$ cat src/rtl/reg_bank_read_port.sv
// Register bank with a registered, ack-handshaked read port; 1-cycle read latency, response held until RdAck.
// RdReady is low while a response is outstanding. Define RD_WRITE_BYPASS_EN to forward same-cycle write data to a read.
module reg_bank_read_port #(
  parameter int WIDTH  = 32,
  parameter int DEPTH  = 8,
  parameter int ADDR_W = 3
) (
  input  logic              clk,
  input  logic              Reset,
  input  logic              WE,
  input  logic [ADDR_W-1:0] WAddr,
  input  logic [WIDTH-1:0]  nBitIn,
  input  logic              RdReq,
  input  logic [ADDR_W-1:0] RdAddr,
  output logic              RdReady,
  output logic              RdValid,
  output logic [WIDTH-1:0]  RdData,
  input  logic              RdAck
);

  generate
    if (DEPTH != 2**ADDR_W) begin : g_bad_depth
      $error("reg_bank_read_port: DEPTH must equal 2**ADDR_W");
    end
  endgenerate

  typedef enum logic {IDLE, RESP} state_t;

  state_t           state;
  logic [WIDTH-1:0] mem [DEPTH];
  logic [WIDTH-1:0] rd_word;

`ifdef RD_WRITE_BYPASS_EN
  assign rd_word = (WE && (WAddr == RdAddr)) ? nBitIn : mem[RdAddr];
`else
  // Nonblocking write means this sees the pre-write value on a same-address collision.
  assign rd_word = mem[RdAddr];
`endif

  always_ff @(posedge clk) begin
    if (Reset) begin
      mem     <= '{default: '0};
      state   <= IDLE;
      RdReady <= 1'b1;
      RdValid <= 1'b0;
      RdData  <= '0;
    end else begin
      if (WE) begin
        mem[WAddr] <= nBitIn;
      end
      case (state)
        IDLE: begin
          if (RdReq) begin
            RdData  <= rd_word;
            state   <= RESP;
            RdReady <= 1'b0;
            RdValid <= 1'b1;
          end
        end
        RESP: begin
          // RdData is a snapshot: it is never reloaded here, and RdReq is ignored.
          if (RdAck) begin
            state   <= IDLE;
            RdReady <= 1'b1;
            RdValid <= 1'b0;
          end
        end
        default: begin
          state   <= IDLE;
          RdReady <= 1'b1;
          RdValid <= 1'b0;
        end
      endcase
    end
  end

endmodule

$ cat config.mk
export PLATFORM = asap7
export DESIGN_NAME = reg_bank_read_port
export DESIGN_NICKNAME = d
export VERILOG_FILES = /design/src/rtl/reg_bank_read_port.sv
export SDC_FILE = /design/constraint.sdc
export NUM_CORES = 1
export LEC_CHECK = 0
export BUFFER_PORTS_ARGS = -buffer_cell BUFx4_ASAP7_75t_R
export CORE_AREA = 2 2 21.6 21.8
export CORNER = TC
export CTS_BUF_LIST = BUFx8_ASAP7_75t_R
export CTS_CLUSTER_DIAMETER = 8
export DETAILED_ROUTE_END_ITERATION = 7
export DIE_AREA = 0 0 23.6 23.8
export GPL_TIMING_DRIVEN = 0
export PLACE_DENSITY = 0.74
export SYNTH_ARGS = -nofsm -noshare
export SYNTH_HDL_FRONTEND = slang
export SYNTH_SLANG_ARGS = --single-unit
export TNS_END_PERCENT = 20
$ cat constraint.sdc
# times in ps, capacitances in fF
create_clock -name clk -period 250 [get_ports clk]
set_input_delay 12.5 -clock clk [delete_from_list [all_inputs] [get_ports clk]]
set_output_delay 12.5 -clock clk [all_outputs]
set_load 5 [all_outputs]
==> flow_metrics.py, run 1 <==
metrics = {
    "status": {
        "status": "finished clean",
    },
    "worst_hold_path": {
        "hold_depth": 4,
        "hold_class": "input pin to register",
    },
    "power_and_ir_drop": {
        "power_density_nw_per_um2": 13850,
        "vdd_drop_max_mv": 4.056,
        "p_leak_nw": 210.8,
        "intPower_mw": 2.323,
        "totalPowerFinal_mw": 3.083,
        "comb_power_share_pct": 13.8,
        "p_seq_share_pct": 48.8,
        "switchingPower_mw": 0.7591,
        "clockPowerShare_pct": 37.4,
        "swShare_pct": 24.62,
    },
    "timing": {
        "tns_ps": 0,
        "setup_ws_ps": 8.725,
        "hold_viol": 0,
        "fin_crit_ps": 241.3,
        "worst_slew_pin_slew_ps": 87.33,
        "setup_viol": 0,
        "slew_headroom_pct": 72.71,
        "drv_slew": 0,
        "skew_ps": 4.515,
        "fmax_mhz": 4145,
        "fin_crit_sh_pct": 96.51,
        "rsz0062_at_grt": "false",
    },
    "logic_synthesis": {
        "syn_area_um2": 196.1,
        "synthTopCellsByArea": "DFFHQNx1, OA211x2, NAND2x1",
        "synth.avg_cell_area_um2": 0.1297,
        "ys_warn_count": 1,
        "synth_top_area_share_pct": 43.28,
        "synth_top_cell_by_area": "DFFHQNx1",
        "ys_ff_latch": 291,
        "syn_inst": 1512,
        "ys_seq_area_share_pct": 43.28,
        "ys_types": 18,
        "synthesis.nets": 1555,
    },
    "placement": {
        "io_buffers": 75,
        "place.gp.congestion": 0.6054,
        "dp_slack_ps": 5.907,
        "hpwlAfterDp_um": 3384,
    },
    "global_routing": {
        "grt_overflow": 0,
        "grt_usage_pct": 10.31,
        "grt_max_degree": 13,
        "grt_pass1_wl_um": 7407,
        "grt_pass1_vias": 13360,
    },
    "clock_network": {
        "cts.sinks": 291,
        "root_buffer": "BUFx8",
        "cts_max_level": 2,
        "clkLatencyLatePin_ps": 81,
        "cts_tree": "done",
        "clk_pin_slew_ps": 16,
        "clockBufferDepth": 3,
        "cts_setup_buffers": 0,
        "numCtsBuffers": 36,
    },
    "route": {
        "dr.pass1.iters": 4,
        "remaining_drc_errors": 0,
        "vias": 14660,
        "ant_nets": 0,
        "viasPerCell": 7.848,
        "wl_um": 4906,
        "routedWlPerCell_um": 2.626,
        "drt_iter0_markers": 315,
    },
    "layout": {
        "nets": 1744,
        "drive_above_1_share_pct": 38.57,
        "area_growth_pct": 13.51,
        "antenna_cells": 0,
    },
    "worst_setup_path": {
        "path_class": "register to register",
        "cp_data_arrival_time_ps": 307,
        "startpoint_type": "register",
        "crit_fanout": 10,
        "crit_path_end_kind": "register",
        "reg2regPathDepth": 5,
        "required_ps": 316,
    },
    "floorplan": {
        "rows": 72,
        "ioPinCount": 77,
        "die-area_um2": 561.7,
        "coreArea_um2": 380.0,
        "dieHeight_um": 23.80,
        "die_w_um": 23.60,
        "initial_utilization_pct": 51.60,
    },
    "flow_run": {
        "maxCapViolations": 0,
    },
}
## what timing repair did
action / 4_1_cts / 5_1_grt
resized for setup: 1 / 3
hold buffers: 76 / 0
setup endpoints to repair: 4 / 11
endpoints found under the hold margin: 259 / 0
## metal layers
layer | global-route usage [%] | wire, µm | vias to the layer above
M7 | 0 | 0 | -
M6 | 0 | 0 | 0
M5 | 1.956 | 136 | 0
M4 | 1.986 | 518 | 129
M3 | 21.95 | 2415 | 916
M2 | 23.84 | 1836 | 8103
M1 | - | - | 5512
## Yosys cell counts
| library cell | count |
|---|---|
| AO21x1 | 160 |
| BUFx3 | 31 |
| NOR2x1 | 132 |
| DFFHQNx1 | 291 |
| INVx1 | 167 |
| OA21x2 | 4 |
| BUFx12f | 9 |
| OR3x1 | 4 |
| OA211x2 | 288 |
| BUFx4f | 1 |
| NAND2x1 | 291 |
| BUFx6f | 2 |
| OR4x1 | 3 |
| AO222x2 | 32 |
| BUFx2 | 92 |
| OR2x2 | 2 |
| AND2x2 | 2 |
| OAI21x1 | 1 |
## stage by stage
step                      instances  hold WS, ps  utilization (%)  cell area (µm²)
after detailed placement       1731        34.64            54.72            207.9
after floorplan                1512        9.679                -            196.1
after global placement         1731        34.20            54.72            207.9
final                          1868        5.443            58.57            222.6
after global routing           1868        2.276            58.57            222.6
after CTS                      1868        1.654            58.56            222.5
## power groups by stage
| stage | combinational [mW] | clock, mW | sequential, mW |
|---|---|---|---|
| finish | 0.426 | 1.15 | 1.50 |
| global route | 0.443 | 1.20 | 1.51 |
| floorplan | 0.295 | 0 | 1.54 |
| CTS | 0.423 | 1.15 | 1.51 |
| detailed placement | 0.401 | 0 | 1.55 |
| global placement | 0.399 | 0 | 1.55 |
## placed cells by master (no fill, tap or decap), types with 3 or more instances in the layout
| cell | netlist | routed |
|---|---|---|
| AO21x1 | 160 | 160 |
| AO222x2 | 32 | 32 |
| DFFHQNx1 | 291 | 291 |
| NOR2x1 | 132 | 132 |
| OA21x2 | 4 | 4 |
| NAND2x1 | 291 | 291 |
| BUFx3 | 31 | 35 |
| OA211x2 | 288 | 288 |
| BUFx4 | 0 | 75 |
| BUFx12f | 9 | 9 |
| OR3x1 | 4 | 4 |
| INVx1 | 167 | 177 |
| BUFx2 | 92 | 164 |
| OR4x1 | 3 | 3 |
| BUFx8 | 0 | 48 |
## critical path: stages (launching register included)
cell and delay [ps]:
DFFHQNx1 66, NAND2x1 24, BUFx2 41, BUFx2 43, AO21x1 23, OA211x2 25
## layout make-up
type	count	area, µm²
multi-input combinational	919	91.72
sequential	291	84.86
buffer	135	12.25
inverter	167	7.305
clock buffer	48	8.398
clock inverter	13	0.6415
tap	144	4.199
fill	2008	157.4
timing repair buffer	151	13.19
## logic make-up after synthesis
logic type      after synthesis  share of synthesized area, %
flops                       291                         43.28
compound gates              485                         27.39
buf+inv                     302                         9.942
simple gates                434                         19.39
## sequential cells by signal (all words and copies together) (netlist names)
register / count
RdValid: 1
mem: 256
RdData: 32
state: 1
RdReady: 1
## final timing paths
kind	start	slack, ps	to
hold reg to reg	mem[135]	83	mem[135]
hold / removal	RdReq	5	RdValid
setup / recovery	state	9	RdData[0]
setup reg to reg	state	9	RdData[0]
Note: power is estimated with default switching activity, not from simulation.
==> inputs of run 2 (changes only) <==
==> constraint.sdc (replaced) <==
# times in ps, capacitances in fF
create_clock -name clk -period 240 [get_ports clk]
set_input_delay 12 -clock clk [delete_from_list [all_inputs] [get_ports clk]]
set_output_delay 12 -clock clk [all_outputs]
set_load 5 [all_outputs]
==> run 2 against run 1 <==
Register-to-register slack better by 3 ps. Clock power up 4%. Die area did not move. Combinational power grew 4%. Cell count did not move. Final area is essentially flat. Sequential share of layout area hardly changed. Critical path depth is the same. Sequential power rose by 5%. First-iteration DRC count grew 9.2%. Maximum frequency is 5.7% higher.
==> flow_metrics.py, run 2 (synthesis gave the netlist of run 1 again) <==
metrics = {
    "status": {
        "status": "finished clean",
    },
    "timing": {
        "slew_headroom_pct": 73.09,
        "rsz0062_at_grt": "false",
        "drv_slew": 0,
        "worst_slew_pin_slew_ps": 86.12,
        "hold_viol": 0,
        "fin_crit_sh_pct": 95.13,
        "tns_ps": 0,
        "fin_crit_ps": 228.3,
        "skew_ps": 4.746,
        "fmax_mhz": 4380,
        "setup_viol": 0,
    },
    "route": {
        "drt_iter0_markers": 344,
        "viasPerCell": 7.835,
        "dr.pass1.iters": 4,
        "m4_length_um": 508,
        "ant_nets": 0,
        "vias": 14640,
        "remaining_drc_errors": 0,
        "routedWlPerCell_um": 2.626,
        "wl_um": 4905,
        "dr.max_layer_used": "M5",
        "m3WireLength_um": 2428,
        "wl_m2_um": 1835,
    },
    "floorplan": {
        "initial_utilization_pct": 51.60,
        "die-area_um2": 561.7,
        "ioPinCount": 77,
        "dieHeight_um": 23.80,
        "coreArea_um2": 380.0,
        "die_w_um": 23.60,
        "rows": 72,
    },
    "layout": {
        "area_growth_pct": 13.56,
        "final_cell_area_um2": 222.7,
        "top_register": "mem",
        "top_regs": "mem: 256 flops, RdData: 32 flops",
        "drive_above_1_share_pct": 38.57,
        "largest_reg_flops": 256,
        "regArea_um2": 84.86,
        "nets": 1744,
        "nFillCells": 2010,
        "multi_input_area_um2": 91.72,
        "most-common-layout-cells": "DFFHQNx1, NAND2x1, OA211x2",
        "antenna_cells": 0,
    },
    "clock_network": {
        "cts_tree": "done",
        "numCtsBuffers": 36,
        "clkLatencyLatePin_ps": 81,
        "cts.sinks": 291,
        "root_buffer": "BUFx8",
        "clockBufferDepth": 3,
        "clk_pin_slew_ps": 16,
        "cts_max_level": 2,
    },
    "worst_setup_path": {
        "startpoint_type": "register",
        "path_class": "register to register",
        "crit_path_end_kind": "register",
        "crit_fanout": 10,
        "required_ps": 308,
        "cp_data_arrival_time_ps": 296,
        "reg2regPathDepth": 5,
    },
    "global_routing": {
        "grt_overflow": 0,
        "grt_max_degree": 13,
        "grt_usage_pct": 10.31,
        "grt_pass1_vias": 13360,
        "grt_pass1_wl_um": 7407,
    },
    "power_and_ir_drop": {
        "p_leak_nw": 210.9,
        "power_density_nw_per_um2": 14430,
        "vdd_drop_max_mv": 4.222,
        "totalPowerFinal_mw": 3.212,
    },
    "placement": {
        "placed_area_um2": 207.9,
        "io_buffers": 75,
        "place.gp.congestion": 0.6054,
        "hpwlAfterDp_um": 3384,
    },
    "worst_hold_path": {
        "hold_depth": 4,
        "hold_class": "input pin to register",
    },
    "flow_run": {
        "maxCapViolations": 0,
    },
}
==> run 2: cell types whose count changed in the layout (fill, tap and decap cells not counted) <==
cell    previous run  this run
BUFx2            164       162
BUFx4f             1         3
==> run 2: final cells by class <==
class / count / area share [%]
Tap cell: 144 / 1.886
Clock buffer: 48 / 3.772
Inverter: 167 / 3.281
Timing Repair Buffer: 151 / 5.926
Multi-Input combinational cell: 919 / 41.20
Clock inverter: 13 / 0.2881
Buffer: 135 / 5.540
Sequential cell: 291 / 38.11
==> run 2: critical path: stages (launching register included) <==
cell,delay (ps)
DFFHQNx1,66
NAND2x1,25
BUFx3,34
BUFx3,37
AO21x1,23
OA211x2,26
==> run 2: worst paths after layout <==
path | start | to | slack, ps
setup / recovery | state | RdData[22] | 12
hold / removal | RdReq | RdValid | 5
setup reg to reg | state | RdData[22] | 12
hold reg to reg | mem[135] | mem[135] | 83
==> run 2: per-layer routing <==
layer,global-route usage [%],vias up
M1,-,5512
M6,0,0
M5,1.956,0
M3,21.95,919
M4,1.986,123
M2,23.84,8082
M7,0,-
==> run 2: timing repair <==
item                                    4_1_cts  5_1_grt
resized for setup                             4        4
endpoints found under the hold margin       259        0
hold buffers                                 76        0
endpoints found under the setup margin       22       23
setup buffers                                 0        0
==> run 2: power by group <==
group	internal (mW)	leakage (nW)	total [mW]	switching, mW
combinational	0.213	134	0.444	0.231
sequential	1.52	64.5	1.57	0.0452
clock	0.685	11.9	1.20	0.515
==> run 2: through the flow <==
step | instances | utilization, % | setup WS, ps | hold slack (ps)
final | 1868 | 58.59 | 11.69 | 4.641
after global routing | 1868 | 58.59 | 6.021 | 1.776
after CTS | 1868 | 58.57 | 0.3360 | 1.154
after detailed placement | 1731 | 54.72 | -4.093 | 34.14
after global placement | 1731 | 54.72 | -4.670 | 33.70
after floorplan | 1512 | - | 29.10 | 9.179
==> inputs of run 3 (changes only) <==
--- a/config.mk
+++ b/config.mk
@@ -6,14 +6,14 @@
 export NUM_CORES = 1
 export LEC_CHECK = 0
 export BUFFER_PORTS_ARGS = -buffer_cell BUFx4_ASAP7_75t_R
-export CORE_AREA = 2 2 21.6 21.8
+export CORE_AREA = 2 2 26.5 29.2
 export CORNER = TC
 export CTS_BUF_LIST = BUFx8_ASAP7_75t_R
 export CTS_CLUSTER_DIAMETER = 8
 export DETAILED_ROUTE_END_ITERATION = 7
-export DIE_AREA = 0 0 23.6 23.8
+export DIE_AREA = 0 0 28.5 31.2
 export GPL_TIMING_DRIVEN = 0
-export PLACE_DENSITY = 0.74
+export PLACE_DENSITY = 0.51
 export SYNTH_ARGS = -nofsm -noshare
 export SYNTH_HDL_FRONTEND = slang
 export SYNTH_SLANG_ARGS = --single-unit
==> constraint.sdc (replaced) <==
# times in ps, capacitances in fF
create_clock -name clk -period 210 [get_ports clk]
set_input_delay 10.5 -clock clk [delete_from_list [all_inputs] [get_ports clk]]
set_output_delay 10.5 -clock clk [all_outputs]
set_load 5 [all_outputs]
==> run 3 against run 2 <==
Sequential power up 14%. Clock skew up 0.15 ps. Final area up 0.89%. Flip-flop and latch count unchanged. Wire length up 17%. Via count up 0.12%. Worst hold slack better by 6.1 ps. Non-clock buffer count up 4. First-iteration DRC count up 8.1%. Register-to-register slack worse by 9 ps. Clock-buffer cell count down 3. Worst setup slack worse by 9.4 ps. Critical endpoint is now RdData[26]. Largest cell class unchanged. Largest power group unchanged.
==> flow_metrics.py, run 3 (synthesis gave the netlist of run 1 again) <==
metrics = {
    "status": {
        "status": "finished clean",
    },
    "floorplan": {
        "die_w_um": 28.50,
        "coreArea_um2": 659.0,
        "ioPinCount": 77,
        "rows": 100,
        "initial_utilization_pct": 29.75,
        "dieHeight_um": 31.20,
        "die-area_um2": 889.2,
    },
    "layout": {
        "most-common-layout-cells": "DFFHQNx1, NAND2x1, OA211x2",
        "nets": 1751,
        "top_regs": "mem: 256 flops, RdData: 32 flops",
        "drive_above_1_share_pct": 38.72,
        "antenna_cells": 0,
        "final_common_cell": "DFFHQNx1",
        "top_register": "mem",
        "largest_reg_flops": 256,
        "area_growth_pct": 14.57,
    },
    "global_routing": {
        "grtUsagem4_pct": 1.646,
        "grt_pass1_vias": 13140,
        "top_usage_layer": "M2",
        "grt_overflow": 0,
        "use_m3_pct": 15.45,
        "grt_max_degree": 11,
        "grt_util_m2_pct": 17.76,
        "grt_usage_pct": 7.497,
        "grt_pass1_wl_um": 8224,
    },
    "power_and_ir_drop": {
        "totalPowerFinal_mw": 3.668,
        "p_leak_nw": 211.4,
        "comb_power_share_pct": 14.2,
        "clockPowerShare_pct": 36.9,
        "p_seq_share_pct": 48.9,
        "intPower_mw": 2.730,
        "vdd_drop_max_mv": 4.136,
        "swShare_pct": 25.55,
        "switchingPower_mw": 0.9371,
        "power_density_nw_per_um2": 16330,
    },
    "timing": {
        "drv_slew": 0,
        "setup_ws_ps": 2.324,
        "fin_crit_ps": 207.7,
        "tns_ps": 0,
        "slew_headroom_pct": 72.57,
        "fin_crit_sh_pct": 98.89,
        "skew_ps": 4.895,
        "fmax_mhz": 4815,
        "worst_slew_pin_slew_ps": 87.78,
        "rsz0062_at_grt": "true",
        "setup_viol": 0,
        "hold_viol": 0,
    },
    "worst_setup_path": {
        "startpoint_type": "register",
        "crit_fanout": 10,
        "path_class": "register to register",
        "cp_data_arrival_time_ps": 278,
        "required_ps": 280,
        "crit_path_end_kind": "register",
    },
    "route": {
        "dr.pass1.iters": 4,
        "routedWlPerCell_um": 2.976,
        "drt_iter0_markers": 372,
        "ant_nets": 0,
        "viasPerCell": 7.600,
        "remaining_drc_errors": 0,
        "vias": 14650,
        "wl_um": 5738,
    },
    "placement": {
        "io_buffers": 75,
        "dp_slack_ps": -46.34,
        "place.gp.congestion": 0.5743,
        "hpwlAfterDp_um": 3943,
    },
    "clock_network": {
        "cts_tree": "done",
        "clockBufferDepth": 3,
        "clk_pin_slew_ps": 15,
        "clkLatencyLatePin_ps": 84,
        "cts_max_level": 2,
        "cts.sinks": 291,
        "numCtsBuffers": 39,
        "root_buffer": "BUFx8",
    },
    "worst_hold_path": {
        "hold_class": "input pin to register",
    },
    "flow_run": {
        "maxCapViolations": 0,
    },
}
[run 3: final timing paths]
path / from / slack [ps] / depth (start not counted) / endpoint
worst max-delay path: state / 2 / 5 / RdData[26]
worst min-delay path: RdAck / 11 / 6 / state
worst max register to register: state / 2 / 5 / RdData[26]
worst min register to register: mem[3] / 83 / 2 / mem[3]
[run 3: area by class of cell]
class / instances / area, µm²
Fill cell: 3126 / 434.4
Multi-Input combinational cell: 919 / 91.78
Sequential cell: 291 / 84.86
Timing Repair Buffer: 155 / 13.59
Buffer: 135 / 12.54
Clock buffer: 45 / 7.873
Inverter: 167 / 7.305
Tap cell: 200 / 5.832
Clock inverter: 16 / 0.8602
[run 3: timing repair]
action | 4_1_cts | 5_1_grt
setup buffers | 2 | 1
setup endpoints to repair | 31 | 22
resized for setup | 13 | 8
cloned | 0 | 1
hold buffers | 76 | 0
hold endpoints to repair | 259 | 0
pin swaps | 1 | 1
[run 3: stage by stage]
stage	util, %	hold slack (ps)	area [µm²]	instances
floorplan	-	7.679	196.1	1512
global placement	31.80	32.65	209.6	1787
detailed placement	31.80	32.79	209.6	1787
CTS	34.03	6.064	224.3	1926
global route	34.09	6.508	224.6	1928
finish	34.09	10.71	224.6	1928
[run 3: routing by layer]
metal	wire length (µm)	share of wire [%]
M7	0	0
M6	0	0
M5	125	2.2
M4	425	7.4
M3	2771	48
M2	2415	42
[run 3: critical path, cell delays in order, from the launching register on]
cell and delay [ps]:
DFFHQNx1 62, NAND2x2 23, BUFx6f 25, BUFx6f 25, AO21x1 23, OA211x2 28
[run 3: power by group through the flow]
| stage | logic (mW) | clock network [mW] | registers (mW) |
|---|---|---|---|
| after floorplan | 0.351 | 0 | 1.84 |
| after global placement | 0.488 | 0 | 1.84 |
| after detailed placement | 0.488 | 0 | 1.84 |
| after CTS | 0.520 | 1.37 | 1.79 |
| after global routing | 0.546 | 1.43 | 1.80 |
| final | 0.521 | 1.35 | 1.79 |
